--- src/rtl/logic_unit_scheduler_pkg.sv ---
// Shared definitions for the quad-core logic-unit scheduler.
// Holds the geometry constants, the op encoding and the shadow-stage payload.
package logic_unit_scheduler_pkg;

   localparam int unsigned W     = 64;  // operand / result width
   localparam int unsigned LAT   = 7;   // unit latency, also shadow pipeline depth
   localparam int unsigned NCORE = 4;   // requesting cores
   localparam int unsigned TAG_W = 2;   // core tag width
   localparam int unsigned CNT_W = 4;   // in-flight counter width (0..LAT)

   typedef enum logic [1:0] {
      OP_AND = 2'b00,
      OP_OR  = 2'b01,
      OP_XOR = 2'b10,
      OP_NOR = 2'b11
   } op_e;

   // One shadow stage travelling alongside the data in the logic units.
   typedef struct packed {
      logic             valid;
      logic [TAG_W-1:0] tag;
      op_e              op;
   } shadow_t;

endpackage

--- src/rtl/rr_arb4.sv ---
// Four-input round-robin arbiter.
// Ports: clk, rst (sync, active high), en (grant enable), req[3:0] requests,
//        gnt[3:0] one-hot combinational grant. The pointer moves to the core
//        after the granted one on every grant edge and holds otherwise.
module rr_arb4
   import logic_unit_scheduler_pkg::*;
(
   input  logic             clk,
   input  logic             rst,
   input  logic             en,
   input  logic [NCORE-1:0] req,
   output logic [NCORE-1:0] gnt
);

   logic [TAG_W-1:0] rr_q;
   logic [TAG_W-1:0] rr_d;
   logic [TAG_W-1:0] idx;
   logic             found;

   // Search rr, rr+1, ... (mod 4); the 2-bit index wraps naturally.
   always_comb begin
      gnt   = '0;
      rr_d  = rr_q;
      idx   = '0;
      found = 1'b0;
      if (en && !rst) begin
         for (int unsigned k = 0; k < NCORE; k++) begin
            idx = TAG_W'(rr_q + TAG_W'(k));
            if (!found && req[idx]) begin
               found    = 1'b1;
               gnt[idx] = 1'b1;
               rr_d     = TAG_W'(idx + TAG_W'(1));
            end
         end
      end
   end

   // Pointer register.
   always_ff @(posedge clk) begin
      if (rst) begin
         rr_q <= '0;
      end else begin
         rr_q <= rr_d;
      end
   end

endmodule

--- src/rtl/logic_unit_scheduler.sv ---
// Shares one bank of 64-bit logic units (and/or/xor) among four cores.
// Ports: clk, rst (sync, active high); issue_en gates new grants;
//        req/op/a/b per-core request, op code and operands (packed by core);
//        gnt one-hot combinational grant; unit_a/unit_b registered operands
//        to the units; res_and/res_or/res_xor unit outputs; rsp_valid/rsp_data
//        one-hot response and result; inflight count of live shadow stages;
//        idle when nothing is in flight and nothing is requested.
module logic_unit_scheduler
   import logic_unit_scheduler_pkg::*;
(
   input  logic                 clk,
   input  logic                 rst,
   input  logic                 issue_en,
   input  logic [NCORE-1:0]     req,
   input  logic [2*NCORE-1:0]   op,
   input  logic [NCORE*W-1:0]   a,
   input  logic [NCORE*W-1:0]   b,
   output logic [NCORE-1:0]     gnt,
   output logic [W-1:0]         unit_a,
   output logic [W-1:0]         unit_b,
   input  logic [W-1:0]         res_and,
   input  logic [W-1:0]         res_or,
   input  logic [W-1:0]         res_xor,
   output logic [NCORE-1:0]     rsp_valid,
   output logic [W-1:0]         rsp_data,
   output logic [CNT_W-1:0]     inflight,
   output logic                 idle
);

   logic [W-1:0]          unit_a_q, unit_a_d;
   logic [W-1:0]          unit_b_q, unit_b_d;
   shadow_t [LAT-1:0]     shadow_q, shadow_d;
   logic [CNT_W-1:0]      inflight_q, inflight_d;

   logic [TAG_W-1:0]      sel_tag;
   logic [W-1:0]          sel_a;
   logic [W-1:0]          sel_b;
   op_e                   sel_op;
   shadow_t               last;

   rr_arb4 u_arb (
      .clk (clk),
      .rst (rst),
      .en  (issue_en),
      .req (req),
      .gnt (gnt)
   );

   // One-hot select of the granted core's operands and op.
   always_comb begin
      sel_tag = '0;
      sel_a   = '0;
      sel_b   = '0;
      sel_op  = OP_AND;
      for (int unsigned k = 0; k < NCORE; k++) begin
         if (gnt[k]) begin
            sel_tag = TAG_W'(k);
            sel_a   = a[k*W +: W];
            sel_b   = b[k*W +: W];
            sel_op  = op_e'(op[2*k +: 2]);
         end
      end
   end

   // Next state: operands load only on a grant; the shadow pipe always shifts.
   always_comb begin
      unit_a_d = unit_a_q;
      unit_b_d = unit_b_q;
      shadow_d = '0;
      inflight_d = '0;
      if (|gnt) begin
         unit_a_d = sel_a;
         unit_b_d = sel_b;
      end
      shadow_d[0].valid = |gnt;
      shadow_d[0].tag   = sel_tag;
      shadow_d[0].op    = sel_op;
      for (int unsigned k = 1; k < LAT; k++) begin
         shadow_d[k] = shadow_q[k-1];
      end
      for (int unsigned k = 0; k < LAT; k++) begin
         inflight_d = CNT_W'(inflight_d + CNT_W'(shadow_d[k].valid));
      end
   end

   // State registers; reset drops every in-flight operation.
   always_ff @(posedge clk) begin
      if (rst) begin
         unit_a_q   <= '0;
         unit_b_q   <= '0;
         shadow_q   <= '0;
         inflight_q <= '0;
      end else begin
         unit_a_q   <= unit_a_d;
         unit_b_q   <= unit_b_d;
         shadow_q   <= shadow_d;
         inflight_q <= inflight_d;
      end
   end

   // Response decode from the last shadow stage, aligned with the unit outputs.
   always_comb begin
      last      = shadow_q[LAT-1];
      rsp_valid = '0;
      rsp_data  = '0;
      if (last.valid) begin
         rsp_valid[last.tag] = 1'b1;
         case (last.op)
            OP_AND:  rsp_data = res_and;
            OP_OR:   rsp_data = res_or;
            OP_XOR:  rsp_data = res_xor;
            default: rsp_data = ~res_or;
         endcase
      end
   end

   assign unit_a   = unit_a_q;
   assign unit_b   = unit_b_q;
   assign inflight = inflight_q;
   assign idle     = (inflight_q == '0) && (req == '0);

endmodule

--- config.mk ---
export PLATFORM = ihp-sg13g2
export DESIGN_NAME = logic_unit_scheduler
export DESIGN_NICKNAME = d
export VERILOG_FILES = /design/src/rtl/logic_unit_scheduler_pkg.sv /design/src/rtl/rr_arb4.sv /design/src/rtl/logic_unit_scheduler.sv
export SDC_FILE = /design/constraint.sdc
export NUM_CORES = 1
export LEC_CHECK = 0
export BUFFER_PORTS_ARGS = -buffer_cell sg13g2_buf_2
export CORE_AREA = 20 20 298 301
export CTS_CLUSTER_DIAMETER = 100
export CTS_CLUSTER_SIZE = 8
export DETAILED_ROUTE_END_ITERATION = 6
export DIE_AREA = 0 0 318 321
export SETUP_SLACK_MARGIN = 0.2
export SLEW_MARGIN = 20
export SYNTH_ARGS = -nofsm -noshare
export SYNTH_HDL_FRONTEND = slang
export SYNTH_SLANG_ARGS = --single-unit
--- constraint.sdc ---
create_clock -name clk -period 1.94 [get_ports clk]
set_input_delay 0.388 -clock clk [delete_from_list [all_inputs] [get_ports clk]]
set_output_delay 0.388 -clock clk [all_outputs]
set_load 0.005 [all_outputs]
==> PnR_summary.wiki, run 1 <==
{| class="wikitable"
! Metric !! Value
|-
| Portion of netlist area occupied by mux cells || 0.594%
|-
| Combinational family with the most area after synthesis || compound AO/OA/AOI/OAI gates
|-
| Synthesis warning total || 1
|-
| Remaining DRCs || 0
|-
| Proportion of synthesized chip area in sequential cells || 37.4%
|-
| Static Leak || approximately 2800 nW
|-
| Detailed-route wire length || approximately 100,000 um
|-
| Main synth FF type || dfrbpq_1
|-
| Arrival time of the worst setup path || 1.29 ns
|-
| Max-cap viol count || 0
|-
| Pins over their slew limit || 0
|-
| Ratio of final minimum period to clock period || 86.7%
|-
| Width of the chip || 318 um
|-
| Worst Hold Depth || 1
|-
| Wire length on Metal4 || between 6000 and 7000 um
|-
| Well Taps || 0
|-
| Total gr overflow || 0
|-
| Endpoint of the lowest-slack register-to-register path || unit_a[16]
|-
| Pin count of the biggest net entering global routing || 17
|-
| Basic-gate share of the synthesized area counting and, or, nand and nor cells || 14.1%
|-
| Number of max-fanout violations in the final report || 1
|-
| Count of unique library cells instantiated by Yosys || 36
|-
| Wire length on Metal2 || 48,300 um
|-
| Clock transition at the registers of the reported paths || 0.02 ns
|-
| Worst IR Drop VDD || roughly 6.9 mV
|-
| Post-layout util || 45.2%
|-
| GR Util All Layers || 12.7%
|-
| Antenna fix cells || 0
|-
| Placed wire-length estimate after detailed placement || roughly 92,000 um
|-
| Upper clock frequency limit || 595 MHz
|-
| Overall die height || 321 um
|-
| Clock insertion delay at the later pin of the skew report || around 0.31 ns
|-
| Routability congestion estimate || 0.736
|-
| Metal3 Routed Length || 49,300 um
|-
| Leading cell types in the layout, fill and taps excluded || buf_2 (975), a221oi_1 (260), nand2_1 (258)
|-
| Initial drt markers || 1,137
|-
| Setup total negative slack || 0 ns
|-
| Area growth from synthesis to layout || 57.3%
|-
| First-pass GRT wire length || ~140,000 um
|-
| Instance area after placement || 32,000 um^2
|-
| Area fraction in compound gates after synthesis || 33.7%
|-
| Slew HR || 86.6%
|-
| Total non-filler cell area in the finished layout || 34,600 um^2
|-
| Highest fanout seen on the critical path || 8
|-
| Length of the first detailed-routing pass in iterations || 7
|-
| Num ports || 924
|-
| Maximum number of buffers from clock root to sink || 3
|-
| Number of clock buffers inserted by TritonCTS || 49
|-
| Fin Clk Skew || 0.0185 ns
|-
| Crit Path Class || in -> out
|-
| CTS Hold Bufs || 0
|-
| Starting Density || 28.7%
|-
| Minimum setup slack among reg-to-reg paths || ~0.36 ns
|-
| FP Rows || 73
|-
| Sinks on the clock net || around 170
|-
| Avg Inst Size Synth || 14.0 um^2
|-
| Slew of the pin with the lowest slew margin || 0.335 ns
|-
| Max H-tree Level || 5
|-
| Most common cell after layout, fill and taps aside || buf_2
|-
| Layout cell share with drive strength beyond 1 || 38.2%
|-
| Req. time, crit path || between 1.5 and 2 ns
|-
| Post-synthesis instance total || 1,566
|-
| Startpoint class of the critical path || input pin
|-
| Post-Syn Area || 22,000 um^2
|-
| Core region area || roughly 77,000 um^2
|-
| Vias/cell || 5.84
|-
| Final min period || 1.68 ns
|-
| Final hold vios || 0
|-
| Area of the die || about 100,000 um^2
|-
| Crit path capture type || primary output
|-
| Number of antenna violations at the first check in global routing || 0
|-
| Root buffer selected by CTS || buf_16
|-
| Critical hold path startpoint || shadow_d[16]
|-
| Count of buffers from port buffering || 922
|-
| Power density over cell area || 343 nW/um^2
|-
| Critical R2R Launch || u_arb.rr_q[0]
|-
| Total via count in the routed design || 16,500
|-
| Fill cell total of the finished layout || 4,783
|-
| Setup-failing EPs final || 0
|-
| Class of the tightest hold or removal check || reg -> reg
|-
| Number of nets at the end of the flow || 3,534
|-
| Per-cell routed wire length || 36.9 um
|-
| Flip-flop and latch count after synthesis || 168
|-
| XOR/XNOR share of the synthesized area || less than 1%
|-
| Number of routed nets with antenna violations || 0
|-
| TritonCTS clock tree || built
|-
| Violations in the final reports || max-fanout violations
|-
| Run status || finished with violations
|-
| Worst reg-to-reg path cell count || 11
|-
| Setup repair after global routing missed its margin || yes
|-
| Vias in the first global route || 16,900
|-
| Hold Path Sink || shadow_d[21]
|}
[where the power goes]
part,total [mW],switching (mW),internal (mW)
Clock,5.09,1.42,3.67
Combinational,1.74,0.878,0.857
Sequential,5.03,0.0813,4.95
[layout make-up]
| class | count | area [um^2] | share of cell area (%) |
|---|---|---|---|
| clock inverter | 8 | 43.5 | 0.126 |
| sequential | 168 | 8240 | 23.8 |
| tie | 169 | 1230 | 3.55 |
| clock buffer | 49 | 2220 | 6.42 |
| timing repair buffer | 1195 | 10900 | 31.6 |
| inverter | 205 | 1120 | 3.23 |
| multi-input combinational | 1027 | 10800 | 31.2 |
[how the worst max path moves through the flow]
stage	start	endpoint	slack [ns]	cells after the start
6_report	req[1]	gnt[0]	0.26	8
5_1_grt	last[0]	rsp_data[57]	0.17	9
4_1_cts	last[0]	rsp_data[57]	0.18	9
3_5_place_dp	req[0]	unit_a[16]	-0.02	11
3_3_place_gp	req[0]	gnt[2]	-0.01	9
2_1_floorplan	req[1]	gnt[0]	0.38	9
[registers in the layout, summed over array words and instances, names as in the netlist]
| name | flops |
|---|---|
| unit_a | 64 |
| unit_b | 64 |
| shadow_d | 30 |
| last | 5 |
| inflight | 3 |
| u_arb.rr_q | 2 |
[synth_stat cells (all sizes together), types with 4 or more instances]
master	n	area, um^2
nand2	264	1920
a221oi	260	3770
inv	205	1120
o21ai	205	1860
dfrbpq	168	8230
buf	164	1880
a21o	131	1660
nor2	80	584
nor2b	29	263
a21oi	11	99.8
xnor2	7	102
and2	6	54.4
nand2b	6	54.4
nor3	6	54.4
nand3	4	36.3
[cell families (layout without fill, tap and decap cells)]
| kind of cell | after synthesis | count (layout) |
|---|---|---|
| simple gates | 406 | 406 |
| flops | 168 | 168 |
| buf+inv | 369 | 1457 |
| mux | 5 | 5 |
| xor+xnor | 8 | 8 |
| compound gates | 608 | 608 |
| other cells | 2 | 169 |
[repair_timing]
| item | CTS | global route |
|---|---|---|
| pin swaps | 1 | 0 |
| setup buffers | 2 | 1 |
| endpoints found under the setup margin | 52 | 56 |
| gates resized for setup | 19 | 50 |
[critical path: stages]
cell     delay [ns]
buf_2          0.10
nor2_1         0.18
a21oi_1        0.08
o21ai_1        0.09
and2_2         0.15
buf_2          0.12
and2_1         0.10
buf_2          0.08
[layer usage]
metal   vias to the layer above  share of wire, %  track usage, %
Metal4                       30               5.8           0.966
Metal1                     8032                 -               -
Metal2                     7707                46            28.7
Metal3                      708                47            21.8
Metal5                        -              0.50           0.216
[per-stage QoR]
| step | hold WS (ns) | power (mW) | setup WS (ns) | cells |
|---|---|---|---|---|
| 5_1_grt | 0.164 | 12.2 | 0.169 | 2821 |
| 2_1_floorplan | 0.246 | 5.79 | 0.379 | 1733 |
| 3_3_place_gp | 0.247 | 6.72 | -0.0139 | 2761 |
| 4_1_cts | 0.201 | 11.9 | 0.183 | 2820 |
| 3_5_place_dp | 0.248 | 6.75 | -0.0212 | 2761 |
| 6_report | 0.254 | 11.9 | 0.259 | 2821 |
(Power assumes the default switching activity.)
==> run 2, diff against run 1 <==
- CORE_AREA: 20 20 298 301 -> 30 30 284 287
- DIE_AREA: 0 0 318 321 -> 0 0 314 317
- PLACE_DENSITY: not set -> 0.74
==> run 2 against run 1 <==
  * The flow still finishes with violations (max-fanout violations)
  * Clock skew is 0.012 ns lower
  * Total power is 12% lower
  * First-iteration DRC count is 26% higher
  * Via count is 4.7% higher
  * Utilization is 8.7 points higher
  * Register-to-register slack worse by 0.08 ns
  * Sequential power hardly changed
  * Cell area hardly changed
  * Clock-buffer cell count stayed put
  * Clock power is 28% lower
  * Fmax is 0.97% lower
  * Sequential share of layout area hardly changed
  * Highest routed layer unchanged
==> PnR_summary.wiki, run 2 (synthesis results as in run 1) <==
{| class="wikitable"
! Metric !! Value
|-
| Run status || finished with violations
|-
| Violations in the final reports || max-fanout violations
|-
| Leading cell types in the layout, fill and taps excluded || buf_2 (979), a221oi_1 (260), nand2_1 (232)
|-
| Count of buffers from port buffering || 922 (unchanged)
|-
| Vias in the first global route || 17,000 (+0.40%)
|-
| Worst IR Drop VDD || 11.0 mV (+59%)
|-
| Highest fanout seen on the critical path || 7 (-1)
|-
| P_int || 8.28 mW (-13%)
|-
| Length of the first detailed-routing pass in iterations || 5 (-2)
|-
| Setup total negative slack || 0 ns (unchanged)
|-
| Pins over their slew limit || 0 (unchanged)
|-
| Detailed-route wire length || 114,000 um (+9.4%)
|-
| Crit Path Class || reg -> out
|-
| Routability congestion estimate || 0.738 (+0.30%)
|-
| Instance area after placement || 32,100 um^2 (+0.18%)
|-
| Vias/cell || 6.04 (+3.5%)
|-
| Num ports || 924 (unchanged)
|-
| Setup-failing EPs final || 0 (unchanged)
|-
| Final min period || 1.70 ns (+0.0166 ns)
|-
| Total via count in the routed design || 17,300 (+4.7%)
|-
| Maximum number of buffers from clock root to sink || 3 (unchanged)
|-
| Width of the chip || 314 um (-1.3%)
|-
| Switching power summed over all nets || 2.17 mW (-9.0%)
|-
| Crit path largest cell delay || 0.24 ns (+0.06 ns)
|-
| Class of the tightest hold or removal check || in -> reg
|-
| Upper clock frequency limit || 589 MHz (-0.97%)
|-
| Number of buffer and inverter stages on the critical path || 4 (+1)
|-
| Area of the die || 99,500 um^2 (-2.5%)
|-
| Startpoint class of the critical path || flip-flop
|-
| Ordered cell list for the critical path || buf_8 > buf_8 > buf_8 > nand2_2 > o21ai_1 > nand2_1 > o21ai_1 > nor2_1 > buf_2
|-
| Part of the power in combinational logic || 17.0% (+2.4 points)
|-
| Initial drt markers || 1,435 (+26%)
|-
| Worst hold slack || 0.192 ns (-0.0618 ns)
|-
| Fin Clk Skew || 0.00660 ns (-0.0119 ns)
|-
| Per-cell routed wire length || 39.9 um (+8.1%)
|-
| Proportion of power drawn by the clock network || 34.9% (-8.0 points)
|-
| Layout cell share with drive strength beyond 1 || 40.0% (+1.8 points)
|-
| Remaining DRCs || 0 (unchanged)
|-
| Cell count after placement || 2,766 (+0.18%)
|-
| Crit path capture type || primary output
|-
| Core region area || 64,200 um^2 (-16%)
|-
| Max H-tree Level || 5 (unchanged)
|-
| Arrival time of the worst setup path || 1.31 ns (+0.02 ns)
|-
| Clock transition at the registers of the reported paths || 0.03 ns (about the same)
|-
| Number of routed nets with antenna violations || 0 (unchanged)
|-
| Total power || 10.5 mW (-12%)
|-
| Power density over cell area || 302 nW/um^2 (-12%)
|-
| Number of max-fanout violations in the final report || 1 (unchanged)
|-
| Number of clock buffers inserted by TritonCTS || 49 (unchanged)
|-
| Cell family with the largest share of critical-path delay || buffers and inverters
|-
| Sinks on the clock net || 168 (unchanged)
|-
| Ratio of final minimum period to clock period || 87.5% (+0.85 points)
|-
| Number of nets at the end of the flow || 3,568 (+0.96%)
|-
| Root buffer selected by CTS || buf_8
|-
| Setup repair after global routing missed its margin || yes
|-
| Overall die height || 317 um (-1.2%)
|-
| Well Taps || 0 (unchanged)
|-
| Pin count of the biggest net entering global routing || 17 (unchanged)
|-
| Slew of the pin with the lowest slew margin || 0.314 ns (-0.0214 ns)
|-
| Most common cell after layout, fill and taps aside || buf_2
|-
| Sequential cell fraction of total power || 48.0% (+5.6 points)
|-
| FP Rows || 67 (-8.2%)
|-
| Switching part of the total power || 20.7% (+0.66 points)
|-
| First-pass GRT wire length || 150,000 um (+5.7%)
|-
| Starting Density || 34.3% (+5.5 points)
|-
| Placed wire-length estimate after detailed placement || 100,000 um (+9.6%)
|-
| GR Util All Layers || 14.1% (+1.4 points)
|-
| Total gr overflow || 0 (unchanged)
|-
| Antenna fix cells || 0 (unchanged)
|-
| TritonCTS clock tree || built
|-
| Req. time, crit path || 1.55 ns (about the same)
|-
| Most numerous cell on the critical path || buf_8
|-
| Clock insertion delay at the later pin of the skew report || 0.37 ns (+0.06 ns)
|-
| Max-cap viol count || 0 (unchanged)
|-
| Slew HR || 87.5% (+0.86 points)
|-
| Total non-filler cell area in the finished layout || 34,600 um^2 (about the same)
|-
| Static Leak || 2080 nW (-27%)
|-
| CP max-delay cell || dfrbpq_2
|-
| Filler-free cell count of the finished design || 2,855 (+1.2%)
|-
| Final hold vios || 0 (unchanged)
|-
| Number of antenna violations at the first check in global routing || 0 (unchanged)
|-
| Area growth from synthesis to layout || 57.4% (about the same)
|}
-- run 2: changes by cell type in the layout (fill, tap and decap cells not counted), moves of 2 or more --
cell	before	now
a21oi_1	10	8
a21oi_2	1	3
buf_1	183	195
buf_16	49	19
buf_2	975	979
buf_4	11	15
buf_8	26	70
nand2_1	258	232
nand2_2	6	32
nor2_1	79	69
nor2_2	1	11
-- run 2: power groups by stage --
stage               Combinational, mW  Clock [mW]  Sequential (mW)
detailed placement               1.69           0             5.06
global placement                 1.65           0             5.05
global route                     1.91        3.84             5.03
CTS                              1.71        3.68             5.02
floorplan                       0.757           0             5.04
finish                           1.78        3.65             5.02
-- run 2: worst register-to-register path: stages, from the launching register on --
cell,delay (ns)
dfrbpq_2,0.21
buf_2,0.10
o21ai_1,0.04
inv_1,0.07
nor3_2,0.12
buf_8,0.11
buf_2,0.17
buf_1,0.19
buf_1,0.15
a21o_1,0.13
a221oi_1,0.06
a221oi_1,0.17
-- run 2: routing by layer --
layer	global-route usage (%)	part of all wire, %	vias to the layer above	wire length [um]
Metal5	0.103	0.27	-	312
Metal4	1.52	7.1	24	8040
Metal3	23.4	46	914	52700
Metal2	32.2	46	8199	52900
Metal1	-	-	8117	-
-- run 2: final timing paths --
check	start	to	slack (ns)	cells after the start
worst max-delay path	last[0]	rsp_data[10]	0.24	9
worst min-delay path	b[17]	unit_b[17]	0.19	3
worst max register to register	u_arb.rr_q[1]	unit_b[43]	0.28	11
worst min register to register	shadow_d[25]	shadow_d[30]	0.26	1
-- run 2: through the flow --
step | util, % | worst slack, ns
floorplan | - | 0.379
global placement | 49.9 | 0.0719
detailed placement | 50.0 | -0.0807
CTS | 52.8 | 0.178
global route | 53.9 | 0.130
finish | 53.9 | 0.242
-- run 2: what timing repair did --
| action | in CTS | in global routing |
|---|---|---|
| pin swaps | 2 | 33 |
| hold buffers | 0 | 0 |
| gates resized for setup | 54 | 102 |
| endpoints found under the setup margin | 77 | 76 |
| gates cloned | 0 | 0 |
| setup buffers | 11 | 21 |
-- run 2: layout make-up --
type | count | area, um^2
clock buffer | 49 | 1500
clock inverter | 8 | 43.5
fill | 3739 | 29600
inverter | 205 | 1120
multi-input combinational | 1027 | 11000
sequential | 168 | 8240
tie | 169 | 1230
timing repair buffer | 1229 | 11500
==> run 3, diff against run 2 <==
- GPL_ROUTABILITY_DRIVEN: not set -> 0
- RECOVER_POWER: not set -> 25
==> run 3 against run 2 <==
  * The flow still finishes with violations (max-fanout violations)
  * Worst hold slack hardly changed
  * Clock skew barely moved
  * Via count fell by 0.54%
  * Clock-buffer cell count did not move
  * Total power is 0.18% lower
  * Utilization decreased by 0.20 points
  * Sequential share of layout area up 0.088 points
  * Largest cell class unchanged
==> PnR_summary.wiki, run 3 (synthesis results as in run 1) <==
{| class="wikitable"
! Metric !! Value
|-
| Run status || finished with violations
|-
| Violations in the final reports || max-fanout violations
|-
| Root buffer selected by CTS || buf_8
|-
| Core region area || 64,200 um^2 (unchanged)
|-
| Crit path largest cell delay || 0.25 ns (about the same)
|-
| Static Leak || 2080 nW (-0.13%)
|-
| Req. time, crit path || 1.55 ns (about the same)
|-
| Post-Place Worst Slack || -0.0807 ns (unchanged)
|-
| First-pass GRT wire length || 150,000 um (unchanged)
|-
| Area growth from synthesis to layout || 56.8%
|-
| Setup-failing EPs final || 0 (unchanged)
|-
| Number of antenna violations at the first check in global routing || 0 (unchanged)
|-
| Clock transition at the registers of the reported paths || 0.03 ns (about the same)
|-
| Number of clock buffers inserted by TritonCTS || 49 (unchanged)
|-
| Final Worst Setup Slack || 0.227 ns (-0.0155 ns)
|-
| Per-cell routed wire length || 39.9 um (about the same)
|-
| Detailed-route wire length || 114,000 um (about the same)
|-
| Startpoint class of the critical path || input pin
|-
| Number of max-fanout violations in the final report || 1 (unchanged)
|-
| Width of the chip || 314 um (unchanged)
|-
| Vias in the first global route || 17,000 (unchanged)
|-
| Placed wire-length estimate after detailed placement || 100,000 um (unchanged)
|-
| Power density over cell area || 303 nW/um^2 (+0.18%)
|-
| Num ports || 924 (unchanged)
|-
| Total via count in the routed design || 17,200 (-0.54%)
|-
| Slew HR || 87.5% (about the same)
|-
| Slew of the pin with the lowest slew margin || 0.312 ns (-0.00153 ns)
|-
| Fin Clk Skew || 0.00671 ns (+0.000115 ns)
|-
| Number of nets at the end of the flow || 3,568 (unchanged)
|-
| Pin count of the biggest net entering global routing || 17 (unchanged)
|-
| Number of buffer and inverter stages on the critical path || 3 (-1)
|-
| Ratio of final minimum period to clock period || 88.3% (+0.80 points)
|-
| Maximum number of buffers from clock root to sink || 3 (unchanged)
|-
| Max H-tree Level || 5 (unchanged)
|-
| Crit path capture type || primary output
|-
| Setup repair after global routing missed its margin || yes
|-
| Final hold vios || 0 (unchanged)
|-
| Worst IR Drop VDD || 11.1 mV (+1.5%)
|-
| Crit Path Class || in -> out
|-
| Vias/cell || 6.01 (-0.54%)
|-
| Total power || 10.4 mW (-0.18%)
|-
| Initial drt markers || 1,563 (+8.9%)
|-
| Ordered cell list for the critical path || buf_1 > buf_1 > nand2b_1 > nor3_1 > buf_2
|-
| Final min period || 1.71 ns (+0.0155 ns)
|-
| Class of the tightest hold or removal check || in -> reg
|-
| Clock insertion delay at the later pin of the skew report || 0.37 ns (about the same)
|-
| Sinks on the clock net || 168 (unchanged)
|-
| Most common cell after layout, fill and taps aside || buf_2
|-
| Starting Density || 34.3% (unchanged)
|-
| Number of routed nets with antenna violations || 0 (unchanged)
|-
| Fill cell total of the finished layout || 3,776 (+0.99%)
|-
| Total gr overflow || 0 (unchanged)
|-
| GR Util All Layers || 14.1% (unchanged)
|-
| Max-cap viol count || 0 (unchanged)
|-
| Well Taps || 0 (unchanged)
|-
| Length of the first detailed-routing pass in iterations || 5 (unchanged)
|-
| Count of buffers from port buffering || 922 (unchanged)
|-
| Pins over their slew limit || 0 (unchanged)
|-
| Instance area after placement || 32,100 um^2 (unchanged)
|-
| Arrival time of the worst setup path || 1.33 ns (+0.02 ns)
|-
| Most numerous cell on the critical path || buf_1
|-
| FP Rows || 67 (unchanged)
|-
| Antenna fix cells || 0 (unchanged)
|-
| TritonCTS clock tree || built
|-
| Layout cell share with drive strength beyond 1 || 37.5% (-2.5 points)
|-
| Highest fanout seen on the critical path || 8 (+1)
|-
| Area of the die || 99,500 um^2 (unchanged)
|-
| Upper clock frequency limit || 584 MHz (-0.91%)
|-
| Total non-filler cell area in the finished layout || 34,500 um^2 (-0.37%)
|-
| CP max-delay cell || nand2b_1
|-
| Cell family with the largest share of critical-path delay || buffers and inverters
|-
| Overall die height || 317 um (unchanged)
|-
| Leading cell types in the layout, fill and taps excluded || buf_2 (909), buf_1 (265), a221oi_1 (260)
|-
| Remaining DRCs || 0 (unchanged)
|}
==> run 3: changes by cell type in the layout (fill, tap and decap cells not counted) <==
cell	delta
buf_1	+70
buf_2	-70
==> run 3: metrics by stage <==
step,setup TNS (ns),util (%),instances,hold WS (ns)
2_1_floorplan,0,-,1733,0.246
3_3_place_gp,0,49.9,2762,0.247
5_1_grt,0,53.7,2855,0.141
4_1_cts,0,52.8,2834,0.151
3_5_place_dp,-0.391,50.0,2766,0.249
6_report,0,53.7,2855,0.192
==> run 3: final timing paths <==
| check | start | slack, ns | cells after the start | to |
|---|---|---|---|---|
| setup / recovery | rst | 0.23 | 5 | gnt[3] |
| hold / removal | b[17] | 0.19 | 3 | unit_b[17] |
| setup reg to reg | u_arb.rr_q[1] | 0.26 | 11 | unit_b[43] |
| hold reg to reg | shadow_d[22] | 0.26 | 1 | shadow_d[27] |
==> run 3: where the power goes <==
group | total, mW | switching, mW | internal, mW
sequential | 5.02 | 0.0772 | 4.94
combinational | 1.76 | 0.898 | 0.862
clock | 3.65 | 1.19 | 2.46
total | 10.4 | 2.17 | 8.26
==> run 3: what timing repair did <==
action / CTS / global route
pin swaps: 2 / 33
setup buffers: 11 / 21
setup endpoints to repair: 77 / 76
hold buffers: 0 / 0
gates resized for setup: 54 / 102
==> run 3: per-layer routing <==
metal	vias up	share of wire, %	global-route usage [%]	wire (um)
Metal5	-	0.21	0.103	239
Metal4	20	7.3	1.52	8320
Metal3	912	46	23.4	52600
Metal2	8108	46	32.2	52700
Metal1	8120	-	-	-
==> run 3: tightest hold or removal path: stages <==
cell	delay, ns
buf_2	0.06
nand2_1	0.03
a221oi_1	0.05
==> run 3: area by class of cell <==
class / count / area [um^2] / share of cell area [%]
Sequential cell: 168 / 8240 / 23.9
Tie cell: 169 / 1230 / 3.56
Timing Repair Buffer: 1229 / 11400 / 33.0
Multi-Input combinational cell: 1027 / 11000 / 31.8
Inverter: 205 / 1120 / 3.26
Clock inverter: 8 / 43.5 / 0.126
Clock buffer: 49 / 1500 / 4.36
